===== src/rtl/mips_pkg.sv =====
// Shared MIPS datapath definitions: ALU opcodes and the multiply sequencer state encoding.
package mips_pkg;

    localparam logic [2:0] ALUOP_AND = 3'b000;
    localparam logic [2:0] ALUOP_OR  = 3'b001;
    localparam logic [2:0] ALUOP_ADD = 3'b010;
    localparam logic [2:0] ALUOP_SUB = 3'b110;
    localparam logic [2:0] ALUOP_SLT = 3'b111;

    typedef enum logic [2:0] {
        IDLE,
        ITER,
        NEG_LO,
        NEG_HI,
        NEG_DEC,
        DONE
    } mult_state_t;

    function automatic logic is_busy_state(input mult_state_t s);
        return (s == ITER) || (s == NEG_LO) || (s == NEG_HI) || (s == NEG_DEC);
    endfunction

endpackage


===== src/rtl/mips_mult_seq.sv =====
// Shift-add multiply sequencer driving the shared datapath ALU; product lands in hi/lo.
// Signed MULT support is enabled with `define MIPS_MULT_SIGNED_EN.
module mips_mult_seq
    import mips_pkg::*;
#(
    parameter int unsigned WIDTH = 32,
    parameter int unsigned CNT_W = $clog2(WIDTH) + 1
) (
    input  logic             clk,
    input  logic             reset,
    input  logic             start,
    input  logic [WIDTH-1:0] a_in,
    input  logic [WIDTH-1:0] b_in,
    input  logic             signed_op,
    output logic             busy,
    output logic             done,
    output logic [WIDTH-1:0] hi,
    output logic [WIDTH-1:0] lo,
    output logic [WIDTH-1:0] alu_a,
    output logic [WIDTH-1:0] alu_b,
    output logic [2:0]       alu_op,
    input  logic [WIDTH-1:0] alu_result,
    input  logic             alu_cout
);

    localparam logic [CNT_W-1:0] LAST_ITER = CNT_W'(WIDTH - 1);

    mult_state_t      state_q, state_d;
    logic [WIDTH-1:0] mcand_q, mcand_d;
    logic [WIDTH-1:0] hi_q, hi_d;
    logic [WIDTH-1:0] lo_q, lo_d;
    logic [CNT_W-1:0] count_q, count_d;
    logic             neg_q, neg_d;
    logic             lz_q, lz_d;
    logic             busy_q, busy_d;
    logic             done_q, done_d;
    logic [WIDTH-1:0] alu_a_q, alu_a_d;
    logic [WIDTH-1:0] alu_b_q, alu_b_d;
    logic [2:0]       alu_op_q, alu_op_d;

`ifndef MIPS_MULT_SIGNED_EN
    logic unused_signed_op;
    assign unused_signed_op = signed_op;
`endif

    always_ff @(posedge clk) begin
        if (reset) state_q <= IDLE;
        else       state_q <= state_d;
    end

    always_comb begin
        state_d = state_q;
        case (state_q)
            IDLE:    if (start) state_d = ITER;
            ITER:    if (count_q == LAST_ITER) state_d = neg_q ? NEG_LO : DONE;
            NEG_LO:  state_d = NEG_HI;
            NEG_HI:  state_d = NEG_DEC;
            NEG_DEC: state_d = DONE;
            DONE:    state_d = IDLE;
            default: state_d = IDLE;
        endcase
    end

    // Datapath next values, then the registered ALU drive for the state being entered.
    always_comb begin
        mcand_d = mcand_q;
        hi_d    = hi_q;
        lo_d    = lo_q;
        count_d = count_q;
        neg_d   = neg_q;
        lz_d    = lz_q;
        case (state_q)
            IDLE: begin
                if (start) begin
                    mcand_d = a_in;
                    hi_d    = '0;
                    lo_d    = b_in;
                    count_d = '0;
                    neg_d   = 1'b0;
`ifdef MIPS_MULT_SIGNED_EN
                    if (signed_op) begin
                        neg_d = a_in[WIDTH-1] ^ b_in[WIDTH-1];
                        if (a_in[WIDTH-1]) mcand_d = -a_in;
                        if (b_in[WIDTH-1]) lo_d    = -b_in;
                    end
`endif
                end
            end
            ITER: begin
                hi_d    = {alu_cout, alu_result[WIDTH-1:1]};
                lo_d    = {alu_result[0], lo_q[WIDTH-1:1]};
                count_d = count_q + CNT_W'(1);
            end
            NEG_LO: begin
                lo_d = alu_result;
                lz_d = (lo_q == '0);
            end
            NEG_HI:  hi_d = alu_result;
            NEG_DEC: hi_d = alu_result;
            default: ;
        endcase

        busy_d   = is_busy_state(state_d);
        done_d   = (state_d == DONE);
        alu_a_d  = '0;
        alu_b_d  = '0;
        alu_op_d = ALUOP_AND;
        case (state_d)
            ITER: begin
                alu_a_d  = hi_d;
                alu_b_d  = lo_d[0] ? mcand_d : '0;
                alu_op_d = ALUOP_ADD;
            end
            NEG_LO: begin
                alu_b_d  = lo_d;
                alu_op_d = ALUOP_SUB;
            end
            NEG_HI: begin
                alu_b_d  = hi_d;
                alu_op_d = ALUOP_SUB;
            end
            NEG_DEC: begin
                // Borrow from the low half unless it negated to zero.
                alu_a_d  = hi_d;
                alu_b_d  = {{(WIDTH-1){1'b0}}, ~lz_d};
                alu_op_d = ALUOP_SUB;
            end
            default: ;
        endcase
    end

    always_ff @(posedge clk) begin
        if (reset) begin
            mcand_q  <= '0;
            hi_q     <= '0;
            lo_q     <= '0;
            count_q  <= '0;
            neg_q    <= 1'b0;
            lz_q     <= 1'b0;
            busy_q   <= 1'b0;
            done_q   <= 1'b0;
            alu_a_q  <= '0;
            alu_b_q  <= '0;
            alu_op_q <= ALUOP_AND;
        end else begin
            mcand_q  <= mcand_d;
            hi_q     <= hi_d;
            lo_q     <= lo_d;
            count_q  <= count_d;
            neg_q    <= neg_d;
            lz_q     <= lz_d;
            busy_q   <= busy_d;
            done_q   <= done_d;
            alu_a_q  <= alu_a_d;
            alu_b_q  <= alu_b_d;
            alu_op_q <= alu_op_d;
        end
    end

    assign busy   = busy_q;
    assign done   = done_q;
    assign hi     = hi_q;
    assign lo     = lo_q;
    assign alu_a  = alu_a_q;
    assign alu_b  = alu_b_q;
    assign alu_op = alu_op_q;

endmodule


===== config.mk =====
export PLATFORM = asap7
export DESIGN_NAME = mips_mult_seq
export DESIGN_NICKNAME = d
export VERILOG_FILES = /design/src/rtl/mips_pkg.sv /design/src/rtl/mips_mult_seq.sv
export SDC_FILE = /design/constraint.sdc
export NUM_CORES = 1
export LEC_CHECK = 0
export BUFFER_PORTS_ARGS = -buffer_cell BUFx4_ASAP7_75t_R
export CORE_MARGIN = 0.75
export CORE_UTILIZATION = 40
export CORNER = TC
export DETAILED_ROUTE_END_ITERATION = 7
export GPL_ROUTABILITY_DRIVEN = 0
export HOLD_SLACK_MARGIN = 2.0
export SLEW_MARGIN = 20
export SYNTH_ARGS = -nofsm -noshare
export SYNTH_HDL_FRONTEND = slang
export SYNTH_SLANG_ARGS = --single-unit

===== constraint.sdc =====
# times in ps, capacitances in fF
create_clock -name clk -period 400 [get_ports clk]
set_input_delay 80 -clock clk [delete_from_list [all_inputs] [get_ports clk]]
set_output_delay 80 -clock clk [all_outputs]
set_load 1 [all_outputs]

==> results of run 1 <==
-- worst paths after layout --
kind         cells after the start         end       start
max                              5   alu_b[25]  count_q[0]
min                              3      lo[10]    b_in[10]
max reg2reg                      5   alu_b[25]  count_q[0]
min reg2reg                      2  count_q[5]  count_q[5]
-- flip-flops by register name, indices dropped and copies added (netlist names) --
| register | cells |
|---|---|
| lo | 32 |
| state_q | 3 |
| alu_op | 2 |
| alu_b | 32 |
| hi | 32 |
| mcand_q | 32 |
| alu_a | 32 |
| done | 1 |
| lz_q | 1 |
| busy | 1 |
| count_q | 6 |
-- synth_stat cells (all sizes together) --
master    n  area share [%]
AOI211   19             2.8
AND4     39             3.4
OR5       1            0.11
AOI21    34             3.4
BUF      78             5.2
AO221    15             1.9
OA211    36             3.6
OAI21     6            0.60
NOR2     52             3.9
AND2     70             5.3
AOI221    1            0.17
DFFHQN  174              43
OA21     42             3.6
AND5      4            0.40
AO222     1            0.15
AND3     36             2.7
AO21     37             2.8
OA222    46             6.9
INV     173             6.4
AO32      2            0.20
OR4       3            0.27
OR3       3            0.22
TIELO     1           0.037
NAND2    38             2.9
-- critical path, stage by stage (launching register included) --
cell and delay, ps:
DFFHQNx1 73, OR4x1 58, OR5x2 73, AND2x4 37, OA21x2 71, OA21x2 38
-- area by class of cell --
type                            count  share of cell area [%]
Multi-Input combinational cell    485                    35.9
Tie cell                            1                  0.0297
Inverter                          173                    5.14
Clock inverter                     12                    1.85
Timing Repair Buffer              251                    17.3
Tap cell                          126                    2.49
Clock buffer                       20                    2.86
Sequential cell                   174                    34.4
-- power by group through the flow --
stage,Sequential [mW],Clock (mW),Combinational (mW)
finish,0.557,0.479,0.188
CTS,0.557,0.484,0.190
global route,0.558,0.500,0.198
detailed placement,0.576,0,0.189
floorplan,0.573,0,0.125
global placement,0.576,0,0.189
-- cells by family after synthesis --
family                 after synthesis
AOI/OAI and AO/OA                  239
buffers and inverters              251
DFF                                174
other                                1
and+or+nand+nor                    246
-- metrics by stage --
stage / power, mW / hold WS (ps) / cells
floorplan: 0.698 / 64.6 / 911
global placement: 0.766 / 67.0 / 1210
detailed placement: 0.766 / 67.1 / 1210
CTS: 1.23 / 20.7 / 1242
global route: 1.26 / 17.7 / 1242
finish: 1.22 / 22.8 / 1242
-- routing by layer --
metal	up-vias	global-route usage, %	routed length, um	part of all wire, %
M7	-	0	0	0
M6	0	0	0	0
M5	0	3.48	132	4.7
M4	141	2.72	224	8.0
M3	498	18.3	1260	45
M2	4608	23.5	1190	42
M1	3484	-	-	-
==> run_results.csv, run 1 <==
group,metric,value,unit
status,status,"complete, no violations",
pwr,cellInternalPower,0.886,mW
cells_and_area,postLayoutCellArea,147,um2
setup_path,critical_path.endpoint_type,"flip-flop",
floorplan,initial_core_utilization,40.3,%
detailed_routing,wl,2810,um
floorplan,die-height,18.6,um
timing,grt_setup_unrepaired,"false",
pwr,leakage,145,nW
place,placed_area,141,um2
yosys,simple_logic_cell_fraction_of_the_synthesized_area,19.1,%
floorplan,placement_rows,63,
pwr,switching_share,27.6,%
timing,slew_headroom,50.3,%
yosys,avgSynthCellArea,0.129,um2
cells_and_area,areaGrowthSynthToFinish,25.6,%
floorplan,design.die.area,347,um2
timing,finalMaxSlewViolations,0,
detailed_routing,routed-via-count,8731,
pwr,power.sequential.fraction,45.5,%
run,timing.max_cap.violations,0,
yosys,compound_gate_fraction_of_synth_area,26.0,%
place,hpwl,2090,um
hold_path,min_path_type,"in2reg",
floorplan,pin_count,234,
yosys,synth_comb_area_leader,"compound AO/OA/AOI/OAI gates",
clocking,cts.hold.buffers_added,0,
place,numPortBuffers,231,
setup_path,critPathRequiredTime,479,ps
clocking,clkLatencyLatePin,87,ps
timing,max_freq,2660,MHz
clocking,cts_buffer_depth,2,
timing,finalWorstSetupSlack,24.2,ps
timing,final_hold_violations,0,
pwr,pwr_density_cell,8300,nW/um2
global_routing,global_route.overflow_total,0,
cells_and_area,fraction_of_final_layout_cells_with_drive_strength_greater_than_1,43.2,%
detailed_routing,drc,0,
pwr,power.ir.vdd_worst,0.00273,V
cells_and_area,ff_latch_area,50.7,um2
place,dp_worst_setup_slack,32.0,ps
yosys,synthAdderAreaFrac,0,%
pwr,p_sw,0.337,mW
yosys,synthXorXnorAreaFrac,0,%
cells_and_area,layout_commonest_cell,"BUFx4",
clocking,root_buffer,"BUFx4",
yosys,synth-warning-count,1,
global_routing,grt_max_degree,49,
setup_path,crit_path_max_fanout,35,
yosys,synth.cell_area,117,um2
cells_and_area,multi_input_area,53.0,um2
setup_path,reg2reg_slack,24,ps
timing,final.setup.tns,0,ps
yosys,synth_nets,1012,
cells_and_area,antenna-diode-count,0,
timing,min_period_over_period,93.9,%
timing,timing.clock.skew,6.46,ps
yosys,ys_seq_elements,174,
clocking,clock_sinks,174,
floorplan,die_width,18.6,um
pwr,share_comb_of_total_power,15.4,%
global_routing,grt_pass1_wl,4240,um
setup_path,critical_path_class,"reg2reg",
clocking,htreeDepth,4,
timing,report.final.setup_viol,0,
pwr,power.share.clock,39.1,%
floorplan,core_region_area,291,um2
yosys,synth.distinct_cells,30,
detailed_routing,routed_via_density,7.03,
yosys,yosysSeqAreaShare,43.2,%
detailed_routing,number_of_drc_markers_in_iteration_0,197,
global_routing,vias_in_the_first_global_route,8118,
clocking,cts_resized,0,
detailed_routing,drtAntennaViolNets,0,
clocking,path_clk_slew,20,ps
cells_and_area,layout.nets,1204,
cells_and_area,layout.core_utilization,50.6,%
yosys,synthCells,911,
setup_path,startpoint_type,"flip-flop",
detailed_routing,detailedRoute.firstPassIterationCount,4,
detailed_routing,detail_route.wl_per_cell,2.26,um
cells_and_area,fillers,1602,
clocking,tritoncts.num_buffers,17,
timing,final.min_clock_period,376,ps
global_routing,grt_use_total,9.79,%
clocking,cts_tree,"built",
setup_path,critical_path_arrival,455,ps
clocking,postCtsSetupBuffers,0,
cells_and_area,most-common-layout-cells,"BUFx4 (232), DFFHQNx1 (174), INVx1 (172), AND2x2 (69), NOR2x1 (52)",
timing,worst_slew_pin_slew,159,ps
Power figures use the tool's default switching activity.
==> run 2: changes to the inputs <==
ABC_AREA = 1   (was unset)
==> run_results.csv, run 2 <==
group,metric,value,unit
setup_path,critical_path_class,"reg2reg",
detailed_routing,routed-via-count,9078,
clocking,path_clk_slew,18,ps
yosys,synth_nets,1142,
yosys,ys_seq_elements,174,
timing,final.hold.worst_slack,24.9,ps
timing,min_period_over_period,95.1,%
yosys,cell_with_the_most_instances_after_synthesis,"INVx1",
yosys,synth_ff_type,"DFFHQNx1",
global_routing,vias_in_the_first_global_route,8464,
timing,final_hold_violations,0,
setup_path,crit_path_max_fanout,33,
clocking,cts_resized,0,
clocking,root_buffer,"BUFx4",
timing,final.min_clock_period,381,ps
clocking,clock_sinks,174,
detailed_routing,wl,2960,um
floorplan,core_region_area,319,um2
timing,final.setup.tns,0,ps
detailed_routing,routed_via_density,6.55,
global_routing,grt_use_total,9.52,%
pwr,power.ir.vdd_worst,0.00263,V
yosys,synthCells,1041,
global_routing,gr-usage-m2,23.0,%
run,timing.max_cap.violations,0,
yosys,netlist_top_cells_area,"DFFHQNx1 (39%), AOI21x1 (15%), INVx1 (7.0%), OAI21x1 (6.0%), NAND2x1 (5.3%)",
detailed_routing,detailedRoute.firstPassIterationCount,4,
clocking,tritoncts.num_buffers,17,
pwr,fin_total_pwr,1.21,mW
yosys,synth-warning-count,1,
place,numPortBuffers,231,
clocking,postCtsSetupBuffers,0,
detailed_routing,drc,0,
cells_and_area,fraction_of_final_layout_cells_with_drive_strength_greater_than_1,28.4,%
timing,slew_headroom,34.5,%
cells_and_area,areaGrowthSynthToFinish,22.1,%
yosys,synth_top_area_share,39.2,%
floorplan,die-height,19.5,um
floorplan,pin_count,234,
setup_path,startpoint_type,"flip-flop",
setup_path,critical_path.endpoint_type,"flip-flop",
clocking,cts_tree,"built",
yosys,avgSynthCellArea,0.124,um2
yosys,yosysSeqAreaShare,39.2,%
detailed_routing,detail_route.wl_per_cell,2.13,um
clocking,cts.hold.buffers_added,0,
cells_and_area,layout.nets,1341,
setup_path,critical_path_arrival,456,ps
global_routing,grt_max_degree,64,
detailed_routing,drtAntennaViolNets,0,
hold_path,min_path_type,"in2reg",
timing,max_freq,2630,MHz
setup_path,reg2reg_slack,19,ps
clocking,htreeDepth,4,
global_routing,grtUsagem4,3.28,%
timing,grt_setup_unrepaired,"false",
yosys,yosysTopAreaCell,"DFFHQNx1",
yosys,synth.cell_area,129,um2
timing,report.final.setup_viol,0,
cells_and_area,layout_commonest_cell,"BUFx4",
yosys,synth_async_sr_flop_share,0,%
timing,finalMaxSlewViolations,0,
global_routing,grt_pass1_wl,4520,um
yosys,post_synth_most_frequent_cells,"INVx1 (206), DFFHQNx1 (174), AOI21x1 (165)",
cells_and_area,antenna-diode-count,0,
floorplan,initial_core_utilization,40.5,%
status,status,"complete, no violations",
pwr,leakage,148,nW
global_routing,use_m3,17.4,%
cells_and_area,most-common-layout-cells,"BUFx4 (232), INVx1 (205), DFFHQNx1 (174), AOI21x1 (165), NAND2x1 (79)",
yosys,synth.distinct_cells,28,
timing,worst_slew_pin_slew,210,ps
global_routing,most_utilized_layer_in_the_global_route_result,"M2",
global_routing,global_route.overflow_total,0,
timing,timing.clock.skew,5.50,ps
floorplan,placement_rows,66,
detailed_routing,number_of_drc_markers_in_iteration_0,98,
place,hpwl,2220,um
clocking,cts_buffer_depth,2,
pwr,pwr_density_cell,7670,nW/um2
setup_path,critPathRequiredTime,476,ps
floorplan,die_width,19.5,um
clocking,clkLatencyLatePin,85,ps
floorplan,design.die.area,380,um2
## run 2: cell types whose count changed in the layout (fill, tap and decap cells not counted), moves of 32 or more
cell	delta
AND2x2	-66
AOI21x1	+131
NOR2x2	+32
INVx1	+33
NAND2x1	+42
OA222x2	-46
OA211x2	-36
OAI21x1	+61
## run 2: metrics by stage
| stage | std cells | utilization (%) | worst slack [ps] | instance area, um2 |
|---|---|---|---|---|
| floorplan | 1041 | - | 89.4 | 129 |
| global placement | 1353 | 47.8 | 33.4 | 153 |
| detailed placement | 1353 | 47.8 | 28.4 | 153 |
| CTS | 1385 | 49.4 | 24.0 | 158 |
| global route | 1385 | 49.4 | 0.497 | 158 |
| finish | 1385 | 49.4 | 19.5 | 158 |
## run 2: cells by family after synthesis
kind of cell    share of synthesized area [%]
compound gates                           29.7
buf+inv                                  12.1
simple gates                             18.9
flops                                    39.2
other cells                            0.0338
## run 2: worst paths after layout
| path | from | end | cells after the start |
|---|---|---|---|
| max | state_q[2] | alu_b[30] | 10 |
| min reg2reg | count_q[5] | count_q[5] | 2 |
| min | b_in[31] | lo[31] | 3 |
| max reg2reg | state_q[2] | alu_b[30] | 10 |
## run 2: cell type report
type / instances / area, um2
inverters: 210 / 9.26
multi-input cells: 583 / 63.0
tie cells: 1 / 0.0437
fillers: 1746 / 162
repair buffers: 253 / 25.9
clock inverters: 8 / 0.612
flip-flops and latches: 174 / 50.7
clock buffers: 24 / 4.55
well taps: 132 / 3.85
## run 2: critical path: stages (launching register included)
cell and delay, ps:
DFFHQNx1 72, INVx1 36, NOR2x2 27, NAND2x2 17, BUFx3 45, NOR2x1 23, NOR2x1 14, BUFx3 54
AOI21x1 24, NAND2x1 19, AOI21x1 13
## run 2: power breakdown
| part | switching [mW] | internal (mW) | total, mW | leakage, nW |
|---|---|---|---|---|
| logic | 0.126 | 0.0936 | 0.219 | 102 |
| registers | 0.0113 | 0.545 | 0.556 | 38.7 |
| clock network | 0.195 | 0.240 | 0.435 | 7.37 |
## run 2: metal layers
metal	wire length (um)	up-vias	share of wire (%)
M6	0	0	0
M7	0	-	0
M4	208	157	7.0
M1	-	3690	-
M2	1300	4800	44
M5	120	2	4.1
M3	1330	429	45
==> run 3: changes to the inputs <==
GPL_TIMING_DRIVEN = 0   (was unset)
==> run_results.csv, run 3 (synthesis results as in run 2) <==
group,metric,value,unit
place,placed_area,157,um2
place,hpwl,2530,um
global_routing,use_m3,19.3,%
timing,grt_setup_unrepaired,"false",
run,timing.max_cap.violations,0,
place,dp_worst_setup_slack,37.7,ps
floorplan,core_region_area,319,um2
clocking,htreeDepth,4,
setup_path,startpoint_type,"flip-flop",
place,numPortBuffers,229,
global_routing,vias_in_the_first_global_route,8809,
floorplan,die_width,19.5,um
cells_and_area,layout_commonest_cell,"BUFx4",
global_routing,gr-usage-m2,23.6,%
setup_path,critical_path.endpoint_type,"flip-flop",
floorplan,initial_core_utilization,40.5,%
global_routing,grt_pass1_wl,4700,um
pwr,pwr_density_cell,7990,nW/um2
timing,timing.clock.skew,6.50,ps
clocking,cts_resized,0,
cells_and_area,postLayoutCellArea,163,um2
detailed_routing,wl,3060,um
setup_path,crit_path_top_delay_cell,"DFFHQNx1",
cells_and_area,most-common-layout-cells,"BUFx4 (230), INVx1 (206), DFFHQNx1 (174), AOI21x1 (165), NAND2x1 (79)",
timing,final.min_clock_period,361,ps
clocking,path_clk_slew,19,ps
timing,min_period_over_period,90.3,%
pwr,leakage,156,nW
floorplan,design.die.area,380,um2
hold_path,min_path_type,"in2reg",
cells_and_area,layout.core_utilization,51.0,%
pwr,power.ir.vdd_worst,0.00362,V
setup_path,slowest_delay,72,ps
detailed_routing,drc,0,
detailed_routing,detailedRoute.firstPassIterationCount,4,
setup_path,path_cells,"INVx1 > NOR2x2 > NAND2x2 > INVx2 > BUFx3 > BUFx3 > AOI21x1 > AOI21x1 > NAND2x1 > AOI21x1",
setup_path,critical_path_class,"reg2reg",
clocking,clock_sinks,174,
cells_and_area,layout.nets,1390,
detailed_routing,detail_route.wl_per_cell,2.13,um
timing,max_freq,2770,MHz
setup_path,critPathRequiredTime,478,ps
setup_path,critical_path_arrival,439,ps
timing,final.setup.tns,0,ps
clocking,cts.hold.buffers_added,0,
timing,final_hold_violations,0,
clocking,clkLatencyLatePin,86,ps
detailed_routing,routed_via_density,6.48,
clocking,tritoncts.num_buffers,17,
timing,report.final.setup_viol,0,
timing,worst_slew_pin_slew,101,ps
clocking,postCtsSetupBuffers,0,
floorplan,placement_rows,66,
pwr,fin_total_pwr,1.30,mW
detailed_routing,routed-via-count,9291,
floorplan,pin_count,234,
global_routing,grt_use_total,9.95,%
cells_and_area,areaGrowthSynthToFinish,26.0,%
clocking,cts_buffer_depth,2,
setup_path,cpMostUsedCell,"AOI21x1",
timing,slew_headroom,68.5,%
global_routing,global_route.overflow_total,0,
global_routing,grtUsagem4,2.70,%
cells_and_area,fraction_of_final_layout_cells_with_drive_strength_greater_than_1,31.0,%
setup_path,crit_path_max_fanout,10,
global_routing,grt_max_degree,17,
status,status,"complete, no violations",
timing,finalMaxSlewViolations,0,
floorplan,die-height,19.5,um
clocking,root_buffer,"BUFx4",
clocking,cts_tree,"built",
detailed_routing,drtAntennaViolNets,0,
global_routing,most_utilized_layer_in_the_global_route_result,"M2",
timing,finalWorstSetupSlack,38.7,ps
detailed_routing,number_of_drc_markers_in_iteration_0,165,
cells_and_area,antenna-diode-count,0,
[run 3: per-layer routing]
layer  wire length [um]  share of wire [%]
M7                    0                  0
M4                  197                6.4
M3                 1430                 47
M2                 1300                 43
M6                    0                  0
M5                  124                4.1
[run 3: final cells by class]
type / count / area [um2]
Tap cell: 132 / 3.85
Sequential cell: 174 / 50.7
Fill cell: 1848 / 157
Clock inverter: 7 / 0.627
Multi-Input combinational cell: 583 / 62.9
Tie cell: 1 / 0.0437
Timing Repair Buffer: 229 / 23.4
Buffer: 73 / 6.37
Inverter: 210 / 9.24
Clock buffer: 25 / 5.76
[run 3: worst paths after layout]
kind / startpoint / to / slack [ps] / cells after the start
hold / removal: b_in[7] / lo[7] / 24 / 3
hold reg to reg: mcand_q[29] / mcand_q[29] / 66 / 3
setup / recovery: state_q[2] / alu_b[22] / 39 / 10
setup reg to reg: state_q[2] / alu_b[22] / 39 / 10
[run 3: per-stage QoR]
step	instances	hold slack (ps)
finish	1434	24.0
global route	1434	17.4
CTS	1434	21.4
detailed placement	1402	66.4
global placement	1402	65.8
floorplan	1041	64.2
[run 3: worst max-delay path: cells and delay by family (launching register included)]
family,cells,cell delay [ps]
buffers and inverters,4,125
and+or+nand+nor,3,96
DFF,1,72
AOI/OAI and AO/OA,3,51
[run 3: power by group]
part / switching [mW] / internal (mW) / total [mW]
Combinational: 0.129 / 0.0998 / 0.229
Sequential: 0.0114 / 0.544 / 0.556
Clock: 0.205 / 0.313 / 0.518
Total: 0.345 / 0.957 / 1.30
